## config.mk

```make
export PLATFORM = ihp-sg13g2
export DESIGN_NAME = spike_aer_encoder
export DESIGN_NICKNAME = d
export VERILOG_FILES = /design/src/rtl/spike_aer_encoder.sv
export SDC_FILE = /design/constraint.sdc
export NUM_CORES = 1
export LEC_CHECK = 0
export BUFFER_PORTS_ARGS = -buffer_cell sg13g2_buf_4
export CAP_MARGIN = 20
export CORE_MARGIN = 20
export CORE_UTILIZATION = 30
export DETAILED_ROUTE_END_ITERATION = 8
export PLACE_DENSITY_LB_ADDON = 0.12
export SETUP_SLACK_MARGIN = 0.1
export SYNTH_ARGS = -nofsm -noshare
export SYNTH_HDL_FRONTEND = slang
export SYNTH_SLANG_ARGS = --single-unit
export TNS_END_PERCENT = 30
```

## constraint.sdc

```tcl
create_clock -name clk -period 1.9 [get_ports clk]
set_clock_uncertainty 0.1 [all_clocks]
set_input_delay 0.38 -clock clk [delete_from_list [all_inputs] [get_ports clk]]
set_output_delay 0.38 -clock clk [all_outputs]
set_load 0.05 [all_outputs]
```

## src/rtl/spike_aer_encoder.sv

```systemverilog
// Spike-to-AER encoder: stamps each spike with the current timestep and queues it in a FWFT FIFO.
// Optional macro AER_DROP_CNT_EN builds a saturating dropped-event counter on drop_count.
module spike_aer_encoder #(
    parameter int ADDR_W = 8,
    parameter int TS_W   = 16,
    parameter int DEPTH  = 16
) (
    input  logic                     clk,
    input  logic                     rst,
    input  logic                     spike_valid,
    input  logic                     spike,
    input  logic [ADDR_W-1:0]        neuron_idx,
    input  logic                     step_done,
    input  logic                     clr_ovf,
    output logic                     aer_valid,
    input  logic                     aer_ready,
    output logic [ADDR_W-1:0]        aer_addr,
    output logic [TS_W-1:0]          aer_ts,
    output logic [TS_W-1:0]          timestep,
    output logic [$clog2(DEPTH):0]   fifo_count,
    output logic                     fifo_full,
    output logic                     overflow,
    output logic [15:0]              drop_count
);

    localparam int PTR_W  = $clog2(DEPTH);
    localparam int CNT_W  = PTR_W + 1;
    localparam int WORD_W = TS_W + ADDR_W;
    localparam logic [CNT_W-1:0] DEPTH_C = CNT_W'(DEPTH);

    logic [WORD_W-1:0] mem_q [DEPTH];
    logic [PTR_W-1:0]  wr_ptr_q, wr_ptr_d;
    logic [PTR_W-1:0]  rd_ptr_q, rd_ptr_d;
    logic [CNT_W-1:0]  count_q, count_d;
    logic [TS_W-1:0]   timestep_q, timestep_d;
    logic              overflow_q, overflow_d;

    logic              push, pop, full, wr_en, drop;
    logic [WORD_W-1:0] head_word;

    assign push  = spike_valid & spike;
    assign full  = (count_q == DEPTH_C);
    assign pop   = aer_valid & aer_ready;
    // A pop in the same edge frees the slot, so a push into a full FIFO still lands.
    assign wr_en = push & (~full | pop);
    assign drop  = push & full & ~pop;

    always_comb begin
        wr_ptr_d   = wr_ptr_q;
        rd_ptr_d   = rd_ptr_q;
        count_d    = count_q;
        timestep_d = timestep_q;
        overflow_d = overflow_q;

        if (wr_en) wr_ptr_d = wr_ptr_q + 1'b1;
        if (pop)   rd_ptr_d = rd_ptr_q + 1'b1;

        case ({wr_en, pop})
            2'b10:   count_d = count_q + 1'b1;
            2'b01:   count_d = count_q - 1'b1;
            default: count_d = count_q;
        endcase

        if (step_done) timestep_d = timestep_q + 1'b1;

        if (drop)         overflow_d = 1'b1;
        else if (clr_ovf) overflow_d = 1'b0;
    end

    always_ff @(posedge clk or negedge rst) begin
        if (!rst) begin
            wr_ptr_q   <= '0;
            rd_ptr_q   <= '0;
            count_q    <= '0;
            timestep_q <= '0;
            overflow_q <= 1'b0;
        end else begin
            wr_ptr_q   <= wr_ptr_d;
            rd_ptr_q   <= rd_ptr_d;
            count_q    <= count_d;
            timestep_q <= timestep_d;
            overflow_q <= overflow_d;
        end
    end

    // Storage needs no reset: pointers and count alone define which entries are live.
    always_ff @(posedge clk) begin
        if (wr_en) mem_q[wr_ptr_q] <= {timestep_q, neuron_idx};
    end

    assign head_word  = mem_q[rd_ptr_q];
    assign aer_valid  = (count_q != '0);
    assign aer_addr   = head_word[ADDR_W-1:0];
    assign aer_ts     = head_word[WORD_W-1:ADDR_W];
    assign timestep   = timestep_q;
    assign fifo_count = count_q;
    assign fifo_full  = full;
    assign overflow   = overflow_q;

`ifdef AER_DROP_CNT_EN
    logic [15:0] drop_cnt_q, drop_cnt_d;

    always_comb begin
        drop_cnt_d = drop_cnt_q;
        if (clr_ovf)
            drop_cnt_d = drop ? 16'd1 : 16'd0;
        else if (drop && drop_cnt_q != 16'hFFFF)
            drop_cnt_d = drop_cnt_q + 16'd1;
    end

    always_ff @(posedge clk or negedge rst) begin
        if (!rst) drop_cnt_q <= '0;
        else      drop_cnt_q <= drop_cnt_d;
    end

    assign drop_count = drop_cnt_q;
`else
    assign drop_count = 16'd0;
`endif

endmodule

```

## Word level (Yosys, flattened, before mapping)

Memories as Yosys holds them, arrays and structs flattened.
Cells that the tools add are included.

| operators by class | value |
|---|---|
| muxes and demuxes | 5 |
| add/subtract/negate cells | 5 |
| equal/unequal tests | 3 |
| reductions and logical operators | 3 |
| bitwise logic cells | 8 |

Operators by type and width:

| cell | number |
|---|---|
| $add A16 B1 Y16 const B | 1 |
| $pmux W5 S2 | 1 |
| $add A4 B1 Y4 const B | 2 |
| $add A5 B1 Y5 const B | 1 |
| $and A1 B1 Y1 | 5 |
| $eq A5 B5 Y1 const B | 1 |
| $reduce_bool A5 Y1 | 1 |
| $sub A5 B1 Y5 const B | 1 |
| $mux W1 | 4 |
| $reduce_bool A2 Y1 | 2 |
| $eq A2 B1 Y1 const B | 1 |
| $eq A2 B2 Y1 const B | 1 |
| $not A1 Y1 | 2 |
| $or A1 B1 Y1 | 1 |

| storage, ports and cells | value |
|---|---|
| memories kept | 1 |
| register bits after elaboration | 30 |
| output and inout bits | 64 |
| memory bits (writable) | 384 |
| logic and storage cells | 30 |
| input port bits | 15 |

Memories:

| memory | depth | bits a word | read ports | clocked after memory_dff | write ports | line | RTL |
|---|---|---|---|---|---|---|---|
| mem_q | 16 | 24 | 1 | 0 | 1 | 31 | `logic [WORD_W-1:0] mem_q [DEPTH];` |

## Depth between registers and ports, before layout

Gate-level depths: netlist of the first run.

| depth | value |
|---|---|
| depth after elaboration | 6 |
| mapped depth | 9 |
| mapped depth without buffers | 4 |

## Worst setup path before layout of the first run

OpenSTA, ideal clock, no wires.

| path | value |
|---|---|
| path type | register to output |
| start point | register rd_ptr_q[2] |
| end point | output port aer_addr[1] |
| required time | 1420 ps |
| data arrival time | 1116 ps |
| stages on the path, launching flop included | 8 |
| buffers on the path | 3 |
| slack | 304 ps |
| cells stage by stage | dfrbpq_1 > buf_2 > buf_2 > buf_2 > nand2_1 > nand3_1 > nand3b_1 > o21ai_1 |

| between the ends | value |
|---|---|
| longest elaborated chain between the ends | 1 |

Ends and longest elaborated chain:

| item | line | RTL |
|---|---|---|
| start, declared | 33 | `logic [PTR_W-1:0] rd_ptr_q, rd_ptr_d;` |
| start signal, assigned | 79 | `rd_ptr_q <= rd_ptr_d;` |
| $mem_v2 Z16 W24 | -- |  |
| end, declared | 17 | `output logic [ADDR_W-1:0] aer_addr,` |

No other way between the ends.

## Worst setup path in the final report of the first run

| path | value |
|---|---|
| start point | register rd_ptr_q[1] |
| end point | output port aer_ts[4] |

| between the ends | value |
|---|---|
| longest elaborated chain between the ends | 1 |

Ends and longest elaborated chain:

| item | line | RTL |
|---|---|---|
| $mem_v2 Z16 W24 | -- |  |
| end, declared | 18 | `output logic [TS_W-1:0] aer_ts,` |

No other way between the ends.

==> results of run 1 <==
==> power groups by stage <==
stage | Clock, mW | Sequential, mW | Combinational, mW
floorplan | 0 | 15.9 | 6.72
global placement | 0 | 16.1 | 9.03
detailed placement | 0 | 16.1 | 8.98
CTS | 7.80 | 16.0 | 9.48
global route | 8.10 | 16.2 | 10.4
finish | 7.68 | 16.0 | 9.71
==> layout make-up <==
class	count	area, sq um	area share [%]
sequential	414	20300	46.8
multi-input combinational	757	13100	30.2
timing repair buffer	311	4070	9.40
clock buffer	65	2950	6.80
tie	400	2900	6.70
inverter	6	32.7	0.0754
clock inverter	1	7.26	0.0167
==> logic make-up after synthesis <==
group / after synthesis / synth area share [%]
xor gates and xnor gates: 28 / 1.12
other: 2 / 0.0399
DFF: 414 / 55.8
and+or+nand+nor: 180 / 4.59
AOI/OAI and AO/OA: 68 / 1.92
buffers and inverters: 175 / 8.33
muxes: 481 / 28.2
==> registers in the layout (all words and copies together) (netlist names) <==
name	count
fifo_count	5
mem_q	384
overflow	1
rd_ptr_q	4
timestep	16
wr_ptr_q	4
==> worst paths after layout <==
| check | startpoint | slack, ps | endpoint | depth (start not counted) |
|---|---|---|---|---|
| setup / recovery | rd_ptr_q[1] | 0.7 | aer_ts[4] | 6 |
| hold / removal | clr_ovf | 140 | overflow | 2 |
| setup reg to reg | fifo_count[3] | 260 | mem_q[10][17] | 7 |
| hold reg to reg | overflow | 200 | overflow | 2 |
| max in group asynchronous | rst | 1130 | timestep[4] | 2 |
| min in group asynchronous | rst | 400 | fifo_count[2] | 2 |
==> metal layers <==
| layer | GRT usage (%) | wire (um) |
|---|---|---|
| Metal2 | 14.7 | 38800 |
| Metal3 | 11.0 | 34600 |
| Metal4 | 0.0474 | 399 |
| Metal5 | 0 | 0 |
==> what timing repair did <==
action	in CTS	in global routing
resized for setup	70	35
setup buffers	7	17
hold buffers	0	0
endpoints found under the hold margin	0	0
pin swaps	14	28
setup endpoints to repair	24	58
==> Yosys cell counts, drive strengths merged <==
library cell / instances / area (sq um)
a21oi: 5 / 56.2
a22oi: 40 / 434
and2: 7 / 63.5
and3: 5 / 63.5
and4: 1 / 16.3
buf: 162 / 2890
dfrbpq: 414 / 20300
dlygate4sd1: 1 / 14.5
dlygate4sd2: 6 / 87.1
inv: 6 / 32.7
mux2: 405 / 7350
mux4: 76 / 2900
nand2: 48 / 348
nand2b: 21 / 191
nand3: 32 / 290
nand3b: 11 / 140
nand4: 9 / 98.0
nor2: 11 / 90.7
nor2b: 14 / 145
nor3: 5 / 45.4
nor4: 5 / 76.2
o21ai: 23 / 209
or2: 11 / 99.8
tiehi: 1 / 7.26
tielo: 1 / 7.26
xnor2: 20 / 290
xor2: 8 / 116
==> through the flow <==
stage | setup TNS (ps) | cell area (sq um)
after floorplan | 0 | 39200
after global placement | 0 | 39500
after detailed placement | -8.24 | 39500
after CTS | -1430 | 42900
after global routing | -2510 | 43300
final | 0 | 43300
==> impl_results.md, run 1 <==
* Port Buffers at 62
* Placed wire-length estimate at 54,400 um
* Reg power frac at 47.9%
* Post-layout util at 36.3%
* Vias in the first global route at 12,700
* Area Overhead vs Synth at 19.3%
* Crit. End Element: output pin
* Pre-CTS setup slack at -5.97 ps
* Die height at 388 um
* Placed cell count at 1,864
* HP Class: in -> reg
* DRC at 0
* Final ANT Viol Nets at 0
* Total grt overflow at 0
* Fmax at 0.527 GHz
* Final Hold Viols at 0
* Largest net degree at the start of global routing at 9
* Fraction of layout cells with a size suffix above 1 at 15.1%
* Row count at 91
* Critical path launch point type: flip-flop
* Hold WS at 136 ps
* Post-route clock period utilization at 100%
* GPL Wtd Cong at 0.469
* TAP cells at 0
* Slowest cell on the critical path: dfrbpq_2
* Gate power share at 29.1%
* Peak VDD IR at 11.9 mV
* DR WL/cell at 37.8 um
* Final worst setup slack at 0.684 ps
* Via density at 5.80
* Cell variety after synth at 36
* # diodes at 0
* Clk Latency, worst-skew pair at 290 ps
* CTS tree: done
* Crit path top cell by count: buf_8
* Die Area at 151,000 sq um
* Initial antenna violation count at 0
* Worst-path cell chain: buf_8, buf_8, mux4_1, a22oi_1, nand2_2, buf_4
* First-pass GRT wire length at 106,000 um
* Largest delay contributor family on the critical path: buffers and inverters
* Global Route Usage Sum at 6.36%
* Max-fanout violation count at 0
* Die W at 388 um
* Register bit total from synthesis at 414
* Layout net count at 1,966
* PwrDens at 770 nW/um^2
* Deepest clock path buffer count at 3
* Post-Route WL at 73,800 um
* Core Box Area at 120,000 sq um
* Outcome: finished, final reports clean
* Average size of a mapped cell at 27.0 sq um
* Pre-antenna DRT Iters at 4
* Endpoints failing setup at 0
* CP Class: reg -> out
* Vias at 11,300
* WP buf/inv at 3
* CP peak stage delay at 230 ps
* Starting density of the core at 30.4%
* Reg clk slew, reported paths at 30 ps
* Commonest non-fill, non-tap cell in the layout: dfrbpq_1
* Clk root buf: buf_16
* Int Power at 25.6 mW
* CTS Sinks at 414
* Slew HR at 85.6%
* Sequential cell area fraction in the yosys report at 55.8%
* Most frequent cells in the layout: dfrbpq_1 (410), mux2_1 (405), tiehi (384)
* Worst Path Max Fanout at 8
* Ys Warns at 1
* Final Power at 33.4 mW
* CTS buffer count at 61
* Power share of the clock group at 23.0%
* Max-slew violations at 0
* Worst EP required at 1420 ps
* Iteration-0 DRC Markers at 359
* RSZ-0062 raised after global routing: yes
* Fin crit period at 1900 ps
* Least-Margin Pin Slew at 361 ps
* Fillers at 7,288
* Data arrival, critical path at 1420 ps
* Switching part of the total at 23.4%
* Final Instance Count excl. Fillers at 1,954
* Net Switching at 7.80 mW
* H-Tree Depth at 3
* Synth Cell Area at 36,300 sq um
* I/O pins at 79
* MaxCap Viol Count at 0
* LEAKAGE at 5070 nW
* Post-Syn Instances at 1,348
No activity file was read; power rests on OpenSTA's default activity.
==> run 2, diff against run 1 <==
==> constraint.sdc (replaced) <==
create_clock -name clk -period 1.9 [get_ports clk]
set_clock_uncertainty 0.1 [all_clocks]
set_input_delay 0.19 -clock clk [delete_from_list [all_inputs] [get_ports clk]]
set_output_delay 0.19 -clock clk [all_outputs]
set_load 0.05 [all_outputs]
==> run 2 against run 1 <==
Final area decreased by 0.15%. Via count shrank 0.56%. Count of clock-buffer cells in the layout stayed put. Cell count is 0.97% lower. Flip-flop and latch count is the same. Sequential power about the same. Critical path depth increased by 1. First-iteration DRC count is 1.1% lower. Sequential share of layout area grew 0.088 points. Die area unchanged. Global-route usage about the same. Highest routed layer is now Metal5.
==> impl_results.md, run 2 (same netlist as run 1, synthesis figures left out) <==
* Fmax at 0.571 GHz
* Starting density of the core at 30.4%
* Initial antenna violation count at 0
* Clk root buf: buf_16
* CP Class: reg -> out
* Via density at 5.82
* Worst EP required at 1610 ps
* Vias at 11,300
* TAP cells at 0
* Final Hold Viols at 0
* Vias in the first global route at 12,600
* Fraction of layout cells with a size suffix above 1 at 14.4%
* Placed cell count at 1,837
* Final Instance Count excl. Fillers at 1,935
* Critical path launch point type: flip-flop
* Max-fanout violation count at 0
* Peak VDD IR at 14.5 mV
* Post-route clock period utilization at 92.2%
* I/O pins at 79
* Row count at 91
* Die Area at 151,000 sq um
* Commonest non-fill, non-tap cell in the layout: dfrbpq_1
* Area Overhead vs Synth at 19.1%
* Core Box Area at 120,000 sq um
* Crit. End Element: output pin
* # diodes at 0
* Most frequent cells in the layout: dfrbpq_1 (406), mux2_1 (405), tiehi (384)
* RSZ-0062 raised after global routing: yes
* Post-route cell area at 43,300 sq um
* R2r startpoint: fifo_count[4]
* Iteration-0 DRC Markers at 355
* Layout net count at 1,947
* DRC at 0
* Worst Setup SP: rd_ptr_q[1]
* MaxCap Viol Count at 0
* CTS buffer count at 61
* Cell Area, Placed at 38,900 sq um
* Placed wire-length estimate at 53,400 um
* Total grt overflow at 0
* H-Tree Depth at 3
* Clk Latency, worst-skew pair at 300 ps
* GPL Wtd Cong at 0.470
* Worst Path Max Fanout at 6
* Max-slew violations at 0
* Deepest clock path buffer count at 3
* Global Route Usage Sum at 6.35%
* WP buf/inv at 4
* Outcome: finished, final reports clean
* R2r setup slk at 270 ps
* DR WL/cell at 37.8 um
* LEAKAGE at 5070 nW
* Max FFs per register at 384
* Largest delay contributor family on the critical path: buffers and inverters
* R2R depth at 6
* Most flops, register: mem_q
* Least-Margin Pin Slew at 575 ps
* CTS tree: done
* Endpoints failing setup at 0
* Die height at 388 um
* CP Depth at 7
* PwrDens at 772 nW/um^2
* Slew HR at 77.0%
* Reg clk slew, reported paths at 30 ps
* Data arrival, critical path at 1460 ps
* CP peak stage delay at 250 ps
* Port Buffers at 62
* Pre-antenna DRT Iters at 4
* Largest net degree at the start of global routing at 9
* Fillers at 7,290
* CTS Sinks at 414
* First-pass GRT wire length at 106,000 um
* Final ANT Viol Nets at 0
* Fin crit period at 1750 ps
* HP Class: in -> async
* Die W at 388 um
* Slowest cell on the critical path: dfrbpq_2
* Post-Route WL at 73,200 um
* Post-layout util at 36.2%
* Final Power at 33.4 mW
* R2R Path End: mem_q[8][17]
* Worst-path cell chain: buf_8, buf_16, buf_1, mux4_1, a22oi_1, o21ai_1, buf_4
run 2: changes by cell type in the layout (fill, tap and decap cells not counted):
cell and change:
and2_2 -1, buf_8 -15, buf_1 -8, nor2_2 -1, dfrbpq_2 +4, buf_16 +8
buf_2 -5, nor2_1 +1, buf_4 -6, dlygate4sd3_1 +7, and2_1 +1, dfrbpq_1 -4
run 2: cell type report:
cell class	count	area (sq um)	share of cell area, %
inverter	6	32.7	0.0755
timing repair buffer	292	4010	9.26
clock inverter	1	7.26	0.0168
clock buffer	65	2950	6.81
tie	400	2900	6.71
multi-input combinational	757	13100	30.2
sequential	414	20300	46.9
run 2: what timing repair did:
| item | CTS | global route |
|---|---|---|
| cloned | 0 | 0 |
| pin swaps | 8 | 36 |
| hold buffers | 7 | 0 |
| setup buffers | 5 | 20 |
| gates resized for setup | 63 | 78 |
| hold endpoints to repair | 13 | 0 |
| endpoints found under the setup margin | 46 | 63 |
run 2: worst max-delay path by stage:
stage | end | slack, ps
global route | aer_ts[11] | -50
CTS | aer_ts[8] | 10
detailed placement | mem_q[10][20] | 8
floorplan | mem_q[2][14] | 410
finish | aer_ts[13] | 150
global placement | mem_q[10][20] | -20
run 2: layer usage:
layer	vias to the layer above	wire [um]	part of all wire [%]	track usage [%]
Metal5	-	4	0.0055	0
Metal4	3	395	0.54	0
Metal3	74	35700	49	11.4
Metal2	5167	37100	51	14.2
Metal1	6021	-	-	-
run 2: stage by stage:
step                setup slack, ps  hold slack, ps  TNS, ps
finish                          148            50.4        0
detailed placement             8.09             192        0
global placement              -20.8             189     -263
CTS                            11.5            2.65        0
floorplan                       407             163        0
global route                  -45.6            8.70    -98.1
run 2: power breakdown:
part           internal, mW  total (mW)  switching [mW]
clock network          4.97        7.67            2.69
logic                  5.53        9.68            4.15
registers              15.1        16.0           0.927
total                  25.6        33.4            7.77
==> run 3, diff against run 2 <==
Settings changed: CTS_BUF_LIST set to sg13g2_buf_8.
==> run 3 against run 2 <==
Die area stayed put. Sequential power about the same. Hold slack lost 1.0 ps. Total power shrank 8.5%. Sequential share of layout area rose by 1.6 points. Largest power group unchanged. Highest routed layer unchanged.
==> impl_results.md, run 3 (same netlist as run 1, synthesis figures left out) <==
* Outcome: finished, final reports clean
* Area Overhead vs Synth at 15.2%
* Iteration-0 DRC Markers at 418
* Largest net degree at the start of global routing at 9
* Initial antenna violation count at 0
* Deepest clock path buffer count at 3
* Row count at 91
* HP Class: in -> reg
* Vias at 11,200
* Via density at 5.79
* Final Power at 30.5 mW
* Post-route clock period utilization at 93.3%
* Hold WS at 49.4 ps
* R2R Path End: mem_q[6][7]
* Global Route Usage Sum at 6.35%
* Max-slew violations at 0
* Placed wire-length estimate at 53,400 um
* Fmax at 0.564 GHz
* CTS tree: done
* R2r setup slk at 260 ps
* DRC at 0
* Crit. End Element: output pin
* GPL Wtd Cong at 0.470
* Total grt overflow at 0
* Max-fanout violation count at 0
* Endpoints failing setup at 0
* Peak VDD IR at 14.4 mV
* LEAKAGE at 5110 nW
* Slew HR at 78.2%
* DR WL/cell at 37.9 um
* Fillers at 7,425
* Hold path startpoint: spike
* Worst EP required at 1610 ps
* Starting density of the core at 30.4%
* Worst Path Max Fanout at 6
* R2r startpoint: fifo_count[2]
* PwrDens at 729 nW/um^2
* Port Buffers at 62
* Fraction of layout cells with a size suffix above 1 at 14.7%
* Clk root buf: buf_8
* Post-layout util at 35.0%
* Critical path launch point type: flip-flop
* CP Class: reg -> out
* Post-Route WL at 73,400 um
* H-Tree Depth at 3
* WL Metal2 at 37,200 um
* Metal4 WL at 330 um
* Final ANT Viol Nets at 0
* Die Area at 151,000 sq um
* Data arrival, critical path at 1480 ps
* Vias in the first global route at 12,700
* Clk Latency, worst-skew pair at 330 ps
* RSZ-0062 raised after global routing: yes
* Die W at 388 um
* TAP cells at 0
* Max FFs per register at 384
* CTS Sinks at 414
* Fin crit period at 1770 ps
* Worst hold endpoint: wr_ptr_q[2]
* Pre-antenna DRT Iters at 4
* Least-Margin Pin Slew at 546 ps
* Most frequent cells in the layout: mux2_1 (405), dfrbpq_1 (405), tiehi (384)
* # diodes at 0
* Die height at 388 um
* Core Box Area at 120,000 sq um
* CTS buffer count at 61
* I/O pins at 79
* MaxCap Viol Count at 0
* Reg clk slew, reported paths at 40 ps
* R2R depth at 6
* Metal3 wire len at 35,900 um
* Most flops, register: mem_q
* Final Hold Viols at 0
* WHS Path Cells at 4
* Layout net count at 1,947
* First-pass GRT wire length at 106,000 um
[run 3: repair_timing]
action	4_1_cts	5_1_grt
pin swaps	24	28
setup endpoints to repair	46	60
setup buffers	6	15
hold buffers	11	0
endpoints found under the hold margin	19	0
resized for setup	114	35
[run 3: stage by stage]
step / cells / TNS, ps / area (sq um) / setup WS (ps)
4_1_cts: 1920 / 0 / 41400 / 1.36
3_3_place_gp: 1837 / -263 / 38900 / -20.8
2_1_floorplan: 1746 / 0 / 39200 / 407
5_1_grt: 1935 / -177 / 41900 / -68.2
3_5_place_dp: 1837 / 0 / 38900 / 8.09
6_report: 1935 / 0 / 41900 / 128
[run 3: routing by layer]
layer / vias up / GRT usage, % / part of all wire [%]
Metal5: - / 0 / 0.012
Metal4: 2 / 0.0474 / 0.45
Metal3: 46 / 11.4 / 49
Metal1: 6012 / - / -
Metal2: 5141 / 14.2 / 51
[run 3: critical path, cell delays in order (launching register included)]
cell      delay (ps)
dfrbpq_2         260
buf_16           110
buf_8             80
buf_8            100
mux4_1           250
a22oi_1          120
o21ai_1          100
buf_4            130
[run 3: final cells by class]
type | count | area, sq um | share of cell area, %
Clock buffer | 65 | 1530 | 3.66
Clock inverter | 1 | 7.26 | 0.0173
Inverter | 6 | 32.7 | 0.0780
Multi-Input combinational cell | 757 | 13100 | 31.3
Sequential cell | 414 | 20300 | 48.5
Tie cell | 400 | 2900 | 6.93
Timing Repair Buffer | 292 | 4020 | 9.59
[run 3: worst max path at each step]
stage / from / end / slack, ps / cells past startpoint
global placement: spike / mem_q[10][20] / -20 / 6
global route: rd_ptr_q[1] / aer_ts[11] / -70 / 6
CTS: rd_ptr_q[2] / aer_ts[11] / 1 / 7
detailed placement: spike / mem_q[10][20] / 8 / 6
floorplan: fifo_count[0] / mem_q[2][14] / 410 / 9
finish: rd_ptr_q[1] / aer_addr[7] / 130 / 7
[run 3: power breakdown]
part	total, mW	internal (mW)	switching [mW]
logic	9.73	5.56	4.17
clock network	4.81	2.52	2.29
registers	16.0	15.1	0.928
